<file path="src/rtl/lsu_mem.sv">
// Load/store unit bridging a single core request port to a synchronous RAM.
// Sub-word stores are done as read-modify-write; misaligned requests complete with an error.
module lsu_mem #(
    parameter int RAM_AW = 12
) (
    input  logic              clk,
    input  logic              rst,
    input  logic              req_valid_i,
    output logic              req_ready_o,
    input  logic              req_we_i,
    input  logic [31:0]       req_addr_i,
    input  logic [31:0]       req_wdata_i,
    input  logic [1:0]        req_size_i,
    input  logic              req_unsigned_i,
    output logic              resp_valid_o,
    output logic [31:0]       resp_rdata_o,
    output logic              resp_err_o,
    output logic              ram_w_en_o,
    output logic [RAM_AW-1:0] ram_w_addr_o,
    output logic [31:0]       ram_w_data_o,
    output logic              ram_r_en_o,
    output logic [RAM_AW-1:0] ram_r_addr_o,
    input  logic [31:0]       ram_r_data_i
);

    typedef enum logic [2:0] {IDLE, RD, WAIT, WR, RESP} state_t;

    state_t              state_reg, state_next;
    logic                we_reg, uns_reg, err_reg;
    logic [1:0]          size_reg;
    logic [RAM_AW+1:0]   addr_reg;
    logic [31:0]         wdata_reg, rdata_reg;
    logic                accept, misaligned;
    logic [7:0]          ld_byte;
    logic [15:0]         ld_half;
    logic [31:0]         ld_data, merged;

    // Address bits above the RAM window are deliberately dropped (addresses wrap).
    logic unused_addr_bits;
    assign unused_addr_bits = &{1'b0, req_addr_i[31:RAM_AW+2]};

    assign req_ready_o = (state_reg == IDLE) && !rst;
    assign accept      = req_valid_i && req_ready_o;
    assign misaligned  = (req_size_i == 2'b11) ||
                         (req_size_i == 2'b01 && req_addr_i[0]) ||
                         (req_size_i == 2'b10 && req_addr_i[1:0] != 2'b00);

    always_ff @(posedge clk or posedge rst) begin
        if (rst) begin
            state_reg <= IDLE;
            we_reg    <= 1'b0;
            uns_reg   <= 1'b0;
            err_reg   <= 1'b0;
            size_reg  <= 2'b00;
            addr_reg  <= '0;
            wdata_reg <= '0;
            rdata_reg <= '0;
        end else begin
            state_reg <= state_next;
            if (accept) begin
                we_reg    <= req_we_i;
                uns_reg   <= req_unsigned_i;
                err_reg   <= misaligned;
                size_reg  <= req_size_i;
                addr_reg  <= req_addr_i[RAM_AW+1:0];
                wdata_reg <= req_wdata_i;
            end
            if (state_reg == WAIT) begin
                rdata_reg <= ram_r_data_i;
            end
        end
    end

    always_comb begin
        state_next = state_reg;
        case (state_reg)
            IDLE: begin
                if (accept) begin
                    if (misaligned)
                        state_next = RESP;
                    else if (req_we_i && req_size_i == 2'b10)
                        state_next = WR;
                    else
                        state_next = RD;
                end
            end
            RD:      state_next = WAIT;
            WAIT:    state_next = we_reg ? WR : RESP;
            WR:      state_next = RESP;
            RESP:    state_next = IDLE;
            default: state_next = IDLE;
        endcase
    end

    // Load lane extraction and sign/zero extension.
    always_comb begin
        ld_byte = rdata_reg[{addr_reg[1:0], 3'b000} +: 8];
        ld_half = rdata_reg[{addr_reg[1], 4'b0000} +: 16];
        case (size_reg)
            2'b00:   ld_data = {{24{~uns_reg & ld_byte[7]}}, ld_byte};
            2'b01:   ld_data = {{16{~uns_reg & ld_half[15]}}, ld_half};
            default: ld_data = rdata_reg;
        endcase
    end

    // Store merge: each byte lane takes new data only if it is the addressed lane.
    generate
        for (genvar gi = 0; gi < 4; gi++) begin : g_merge
            localparam logic [1:0] LANE = 2'(gi);
            assign merged[8*gi +: 8] =
                (size_reg == 2'b00 && addr_reg[1:0] == LANE) ? wdata_reg[7:0] :
                (size_reg == 2'b01 && addr_reg[1] == LANE[1]) ? wdata_reg[8*LANE[0] +: 8] :
                rdata_reg[8*gi +: 8];
        end
    endgenerate

    assign ram_r_en_o   = (state_reg == RD);
    assign ram_w_en_o   = (state_reg == WR);
    assign ram_r_addr_o = addr_reg[RAM_AW+1:2];
    assign ram_w_addr_o = addr_reg[RAM_AW+1:2];
    assign ram_w_data_o = (size_reg == 2'b10) ? wdata_reg : merged;

    assign resp_valid_o = (state_reg == RESP);
    assign resp_err_o   = (state_reg == RESP) && err_reg;
    assign resp_rdata_o = (state_reg == RESP && !we_reg && !err_reg) ? ld_data : 32'h0;

endmodule

</file>
<file path="config.mk">
export PLATFORM = ihp-sg13g2
export DESIGN_NAME = lsu_mem
export DESIGN_NICKNAME = d
export VERILOG_FILES = /design/src/rtl/lsu_mem.sv
export SDC_FILE = /design/constraint.sdc
export NUM_CORES = 1
export LEC_CHECK = 0
export ABC_AREA = 0
export BUFFER_PORTS_ARGS = -buffer_cell sg13g2_buf_2
export CAP_MARGIN = 20
export CORE_AREA = 20 20 171 174
export CTS_CLUSTER_SIZE = 6
export DETAILED_ROUTE_END_ITERATION = 10
export DIE_AREA = 0 0 191 194
export GPL_TIMING_DRIVEN = 0
export PLACE_DENSITY = 0.75
export SETUP_SLACK_MARGIN = 0.05
export SKIP_LAST_GASP = 1
export SYNTH_ARGS = -nofsm -noshare
export SYNTH_HDL_FRONTEND = slang
export SYNTH_SLANG_ARGS = --single-unit
</file>
<file path="constraint.sdc">
create_clock -name clk -period 6.1 [get_ports clk]
set_input_delay 1.22 -clock clk [delete_from_list [all_inputs] [get_ports clk]]
set_output_delay 1.22 -clock clk [all_outputs]
set_load 0.01 [all_outputs]
</file>
## Yosys cells after proc, flatten, opt, wreduce, memory -nomap -nowiden

Cells that the tools add are included.

- Register bits after elaboration: 86
- Bits of input ports: 103
- Output and inout bits: 93
- Word-level logic and storage cells: 66

- Equality and inequality tests: 13
- Shifts and indexed selects: 2
- Mux-type cells: 16
- Bitwise gates (word level): 4
- Reductions and logical operators: 23

Operator list:

| operator | number |
|---|---|
| 32-bit 2-to-1 mux | 2 |
| 8-bit 2-to-1 mux | 8 |
| 32-bit case mux with 2 select lines | 1 |
| 32-bit by 6-bit variable part select with 16-bit output | 1 |
| 32-bit by 6-bit variable part select with 8-bit output | 1 |
| 1-bit logical AND | 14 |
| 3-bit case mux with 4 select lines | 1 |
| 2-bit == test (second input constant) | 5 |
| 3-bit 2-to-1 mux | 3 |
| 2-bit by 1-bit == test with 1-bit output (second input constant) | 3 |
| 3-bit by 2-bit == test with 1-bit output (second input constant) | 2 |
| 2-bit logical NOT | 2 |
| 3-bit by 1-bit == test with 1-bit output (second input constant) | 1 |
| 3-bit == test (second input constant) | 1 |
| 1-bit logical NOT | 3 |
| 3-bit logical NOT | 1 |
| 1-bit AND | 2 |
| 1-bit logical OR | 2 |
| 2-bit 2-to-1 mux | 1 |
| 2-bit != test (second input constant) | 1 |
| 1-bit NOT | 2 |
| 2-bit nonzero test | 1 |

## Depth between registers and ports, before layout

Gate-level depths: netlist of run 1.

- Depth in word-level cells: 7
- Gate-level depth with buffers: 8
- Gate-level depth less buffers: 4

## Least setup slack after synthesis of run 1

No wires, ideal clock.

- Path kind: input -> output
- Start: in rst
- End: out req_ready_o
- Data arrival time: 1.347 ns
- Path slack: 3.533 ns
- Stages: 1
- Path buffers: 0
- Path through: nor4_2

- Longest elaborated chain between the ends: 2

RTL lines:

| item | line | RTL |
|---|---|---|
| start: declaration | 7 | `input logic rst,` |
| 1-bit logical NOT (no source line) | - |  |
| 1-bit logical AND | 42 | `assign req_ready_o = (state_reg == IDLE) && !rst;` |
| end: declaration | 9 | `output logic req_ready_o,` |

No other way between the ends.

## Final worst setup path of run 1

- Start: reg size_reg[1]
- End: out resp_rdata_o[14]

- Longest elaborated chain between the ends: 3

RTL lines:

| item | line | RTL |
|---|---|---|
| start: declaration | 30 | `logic [1:0] size_reg;` |
| start signal: assignment | 64 | `size_reg <= req_size_i;` |
| 2-bit by 1-bit == test with 1-bit output or 2-bit logical NOT (tied branches) | 99 | `case (size_reg)` |
| 32-bit case mux with 2 select lines * | 99 |  |
| 32-bit 2-to-1 mux * | 125 | `assign resp_rdata_o = (state_reg == RESP && !we_reg && !err_reg) ? ld_data : 32'h0;` |
| end: declaration | 16 | `output logic [31:0] resp_rdata_o,` |

Mark *: on every way between the ends. The rest lies on a longest branch, timed or not.

==> impl_metrics.env, run 1 <==
export IMPL_status="finished, violations left"
export IMPL_violations="fanout limit"
export IMPL_first_global_vias=4750
export IMPL_cts_resized=0
export IMPL_rsz0062_at_grt="false"
export IMPL_cp_top_family="buffers and inverters"
export IMPL_drv_slew=0
export IMPL_cts_tree="built"
export IMPL_post_synth_mux_area_share_pct=20.5
export IMPL_dp_hpwl_mm=21.5
export IMPL_die_h_um=194
export IMPL_top_usage_layer="Metal2"
export IMPL_synth_simple_gate_area_share_pct=9.47
export IMPL_gr_total_overflow=0
export IMPL_synth_main_ff_cell="dfrbpq_1"
export IMPL_cts_buffers=17
export IMPL_critical_path_required_ps=4880
export IMPL_relSlewSlack_pct=88.2
export IMPL_clock_sinks=86
export IMPL_port_buffer_count=177
export IMPL_drcViolationCount=0
export IMPL_route_detailed_wl_per_inst_um=35.6
export IMPL_area_delta_synth_final_pct=30.3
export IMPL_setup_tns_final_ps=0
export IMPL_cp_max_fo=8
export IMPL_grt_pass1_wl_mm=37.0
export IMPL_synth_cell_types=30
export IMPL_fin_nets=821
export IMPL_syn_nets=584
export IMPL_postCtsSetupRepairBufs=0
export IMPL_grt_max_degree=17
export IMPL_ant_nets=0
export IMPL_total_power_mw=3.31
export IMPL_vias=4507
export IMPL_critPathLaunchType="flop"
export IMPL_path_buf_inv=7
export IMPL_final_layout_size_suffix_gt1_share_pct=32.6
export IMPL_row_count=40
export IMPL_routed_wl_mm=25.8
export IMPL_gr_usage_all_layers_pct=9.32
export IMPL_h_tree_depth=4
export IMPL_antenna_found_initial=0
export IMPL_groute_layer_metal4_usage_pct=0.360
export IMPL_cap_violations=0
export IMPL_synth_cells=481
export IMPL_dr_pass1_iters=5
export IMPL_dr_wl_metal4_mm=1.48
export IMPL_finalHoldViolCount=0
export IMPL_ios=196
export IMPL_vias_per_cell=6.21
export IMPL_finalCriticalPeriod_ps=3080
export IMPL_setup_viol=0
export IMPL_root_buffer="buf_8"
export IMPL_cp_slowest_stage_delay_ps=220
export IMPL_worstPathCellList="buf_8 -> buf_1 -> buf_2 -> buf_1 -> buf_1 -> buf_1 -> a22oi_1 -> a21oi_1 -> buf_2"
export IMPL_fp_coreArea_mm2=0.0228
export IMPL_n_tap_cell=0
export IMPL_synth_compound_area_share_pct=13.6
export IMPL_final_cell_mix="buf_2 (188), mux2_1 (100), dfrbpq_1 (86)"
export IMPL_clk_latency_ps=300
export IMPL_synth_comb_area_leader="multiplexers"
export IMPL_chipWidth_um=191
export IMPL_worst_pin_slew_ps=296
export IMPL_fmax_mhz=325
export IMPL_yosys_warnings=1
export IMPL_drv_fanout=1
export IMPL_metal2Wirelength_mm=12.7
export IMPL_num_antenna_cells=0
export IMPL_clockBufferDepth=2
export IMPL_avgSynthCellArea_um2=18.6
export IMPL_p_leak_nw=784
export IMPL_pwr_density_cell_mw_per_mm2=284
export IMPL_netlist_area_mm2=0.00894
export IMPL_use_metal2_pct=23.5
export IMPL_final_util_pct=51.1
export IMPL_crit_type="flop to output pin"
export IMPL_yosysSeqAreaShare_pct=47.1
export IMPL_clkTransAtPathRegs_ps=30
export IMPL_synth_xor_xnor_area_share_pct=0
export IMPL_ctsHoldBuffers=0
export IMPL_arrival_ps=1860
export IMPL_crit_top_cell="buf_1"
export IMPL_crit_slowest_cell="dfrbpq_1"
export IMPL_wl_metal3_mm=11.7
export IMPL_end_kind="output pin"
export IMPL_ys_ff_latch=86
export IMPL_first_iter_violations=358
export IMPL_fin_crit_sh_pct=50.4
export IMPL_start_util_pct=39.3
export IMPL_ir_drop_mv=5.35
export IMPL_gp_congestion=0.580
export IMPL_final_common_cell="buf_2"
export IMPL_hold_path_class="flop to flop"
export IMPL_die_area_mm2=0.0371
export IMPL_skew_ps=5.31
export IMPL_grtUsagemetal3_pct=14.5
[cell usage after synthesis (5+ instances only)]
master / count / area (um2)
inv_1: 19 / 103
buf_1: 29 / 210
nand2_1: 44 / 319
nand2b_1: 7 / 63.5
mux2_1: 100 / 1810
buf_2: 11 / 99.8
nor2b_1: 10 / 90.7
dfrbpq_1: 86 / 4210
buf_8: 14 / 330
a22oi_1: 39 / 423
nand3_1: 7 / 63.5
nor2_1: 5 / 36.3
and2_1: 7 / 63.5
buf_4: 6 / 87.1
a21oi_1: 34 / 308
o21ai_1: 25 / 227
a21o_1: 17 / 216
[per-layer routing]
layer | share of wire [%] | vias up
Metal1 | - | 2235
Metal2 | 49 | 2099
Metal3 | 45 | 173
Metal4 | 5.7 | 0
Metal5 | 0 | -
[path summary, 6_finish.rpt]
check                             startpoint                to  cells after the start  slack, ps
worst min register to register   addr_reg[7]       addr_reg[7]                      1        320
worst min-delay path             addr_reg[7]       addr_reg[7]                      1        320
max in group asynchronous                rst       addr_reg[0]                      5       4190
worst max-delay path             size_reg[1]  resp_rdata_o[14]                      9       3020
min in group asynchronous                rst     rdata_reg[31]                      3       1330
worst max register to register  state_reg[2]     wdata_reg[19]                      7       4490
[worst register-to-register path, stage by stage, from the launching register on]
cell      delay, ps
dfrbpq_1        230
nor4_2          180
and2_1          140
buf_8            80
buf_1           240
buf_8           160
buf_1           240
mux2_1          230
[cells by family (layout without fill, tap and decap cells)]
group                  Yosys count  after routing
buffers and inverters           79            324
muxes                          101            101
and+or+nand+nor                 97             97
AOI/OAI and AO/OA              118            118
DFF                             86             86
[final cells by class]
class	count	area (um2)
Buffer	60	728
Clock buffer	17	749
Clock inverter	10	54.4
Fill cell	1291	11100
Inverter	19	103
Multi-Input combinational cell	316	3900
Sequential cell	86	4210
Timing Repair Buffer	218	1900
[power by group]
| part | switching [mW] | internal, mW | total, mW |
|---|---|---|---|
| combinational | 0.665 | 0.726 | 1.39 |
| sequential | 0.189 | 1.15 | 1.34 |
| clock | 0.181 | 0.397 | 0.579 |
| total | 1.03 | 2.28 | 3.31 |
[metrics by stage]
stage,instances,hold WS (ps),cell area [um2],setup slack (ps)
floorplan,481,289,8940,3180
global placement,658,307,10600,2560
detailed placement,699,312,10800,3350
CTS,726,324,11700,3030
global route,726,334,11700,2910
finish,726,322,11700,3020
(Power assumes the default switching activity.)
==> run 2, diff against run 1 <==
PLACE_DENSITY = 0.78   (was 0.75)
clock period = 2.67 ns   (was 6.1 ns; I/O delays follow)
==> impl_metrics.env, run 2 (synthesis gave the netlist of run 1 again) <==
export IMPL_status="finished, violations left"
export IMPL_violations="fanout limit"
export IMPL_drcViolationCount=0
export IMPL_worst_pin_slew_ps=337
export IMPL_route_detailed_wl_per_inst_um=35.0
export IMPL_clock_sinks=86
export IMPL_die_h_um=194
export IMPL_cts_resized=0
export IMPL_chipWidth_um=191
export IMPL_cp_top_family="buffers and inverters"
export IMPL_crit_slowest_cell="dfrbpq_1"
export IMPL_clk_latency_ps=300
export IMPL_gr_usage_all_layers_pct=9.17
export IMPL_critPathLaunchType="flop"
export IMPL_first_global_vias=4548
export IMPL_arrival_ps=1900
export IMPL_pwr_share_seq_pct=40.7
export IMPL_dr_pass1_iters=5
export IMPL_r2r_start="state_reg[2]"
export IMPL_clockBufferDepth=2
export IMPL_final_util_pct=51.2
export IMPL_p_clk_share_pct=17.6
export IMPL_vias=4515
export IMPL_fmax_mhz=410
export IMPL_finalCriticalPeriod_ps=2440
export IMPL_vias_per_cell=6.21
export IMPL_p_leak_nw=781
export IMPL_row_count=40
export IMPL_p_sw_mw=2.34
export IMPL_fin_crit_sh_pct=91.3
export IMPL_internal_power_mw=5.20
export IMPL_reg2reg_to="wdata_reg[7]"
export IMPL_root_buffer="buf_8"
export IMPL_min_to="wdata_reg[18]"
export IMPL_path_buf_inv=7
export IMPL_grt_max_degree=17
export IMPL_die_area_mm2=0.0371
export IMPL_port_buffer_count=177
export IMPL_gr_total_overflow=0
export IMPL_hold_depth=1
export IMPL_finalHoldViolCount=0
export IMPL_n_tap_cell=0
export IMPL_postCtsSetupRepairBufs=0
export IMPL_ant_nets=0
export IMPL_crit_type="flop to output pin"
export IMPL_area_delta_synth_final_pct=30.3
export IMPL_combPwrFrac_pct=41.7
export IMPL_setup_viol=0
export IMPL_cts_buffers=17
export IMPL_cap_violations=0
export IMPL_routed_wl_mm=25.4
export IMPL_ios=196
export IMPL_ctsHoldBuffers=0
export IMPL_clkTransAtPathRegs_ps=30
export IMPL_hold_start="wdata_reg[18]"
export IMPL_setup_ws_ps=233
export IMPL_ir_drop_mv=14.9
export IMPL_cts_tree="built"
export IMPL_n_fill_cell=1303
export IMPL_rsz0062_at_grt="false"
export IMPL_skew_ps=8.40
export IMPL_start_util_pct=39.3
export IMPL_swShare_pct=31.1
export IMPL_hold_path_class="flop to flop"
export IMPL_pwr_density_cell_mw_per_mm2=647
export IMPL_final_common_cell="buf_2"
export IMPL_final_layout_size_suffix_gt1_share_pct=32.6
export IMPL_first_iter_violations=261
export IMPL_critical_path_required_ps=2140
export IMPL_cp_max_fo=8
export IMPL_grt_pass1_wl_mm=36.2
export IMPL_end_kind="output pin"
export IMPL_rrSetupSlack_ps=1080
export IMPL_drv_fanout=1
export IMPL_place_ws_ps=594
export IMPL_antenna_found_initial=0
export IMPL_fin_nets=822
export IMPL_drv_slew=0
export IMPL_ff2ff_path_depth=7
export IMPL_h_tree_depth=4
export IMPL_fp_coreArea_mm2=0.0228
export IMPL_worstPathCellList="buf_8 -> buf_1 -> buf_2 -> buf_1 -> buf_1 -> buf_1 -> a22oi_1 -> a21oi_1 -> buf_2"
export IMPL_gp_congestion=0.589
export IMPL_cp_slowest_stage_delay_ps=230
export IMPL_relSlewSlack_pct=86.6
export IMPL_final_cell_mix="buf_2 (188), mux2_1 (100), dfrbpq_1 (86)"
export IMPL_num_antenna_cells=0
export IMPL_dp_hpwl_mm=21.0
export IMPL_crit_top_cell="buf_1"
-- run 2: cell count changes in the layout (fill, tap and decap cells not counted), sizes merged --
cell	before	now
buf	295	296
-- run 2: area by class of cell --
class	instances	area, um2	area share (%)
clock inverter	10	54.4	0.467
multi-input combinational	316	3900	33.5
inverter	19	103	0.887
timing repair buffer	219	1910	16.4
sequential	86	4210	36.1
clock buffer	17	749	6.43
buffer	60	728	6.24
-- run 2: worst register-to-register path, stage by stage, from the launching register on --
cell	delay, ps
dfrbpq_1	230
nor4_2	180
and2_1	140
buf_8	80
buf_1	230
buf_8	150
buf_1	250
mux2_1	220
-- run 2: routing by layer --
metal   routed length (um)  GRT usage, %  share of wire [%]  up-vias
Metal5                   3             0              0.012        -
Metal4                1060         0.285                4.2        2
Metal3               11400          14.5                 45      151
Metal2               13000          23.0                 51     2127
Metal1                   -             -                  -     2235
-- run 2: how the worst max path moves through the flow --
stage	from	to	slack (ps)	depth (start not counted)
2_1_floorplan	rst	addr_reg[0]	440	1
3_3_place_gp	rst	rdata_reg[2]	-250	2
3_5_place_dp	size_reg[1]	resp_rdata_o[11]	590	9
4_1_cts	size_reg[1]	resp_rdata_o[11]	270	9
5_1_grt	size_reg[1]	resp_rdata_o[31]	130	9
6_report	size_reg[1]	resp_rdata_o[12]	230	9
-- run 2: through the flow --
stage / std cells / hold WS [ps] / TNS, ps / power, mW / cell area (um2)
floorplan: 481 / 289 / 0 / 4.95 / 8940
global placement: 658 / 303 / -19380 / 6.09 / 10600
detailed placement: 700 / 311 / 0 / 6.21 / 10900
CTS: 727 / 319 / 0 / 7.55 / 11700
global route: 727 / 328 / 0 / 7.91 / 11700
finish: 727 / 319 / 0 / 7.55 / 11700
-- run 2: power groups by stage --
stage / sequential [mW] / combinational, mW / clock [mW]
finish: 3.07 / 3.15 / 1.33
global route: 3.14 / 3.38 / 1.40
CTS: 3.07 / 3.14 / 1.34
detailed placement: 3.08 / 3.13 / 0
global placement: 3.09 / 3.00 / 0
floorplan: 2.88 / 2.07 / 0
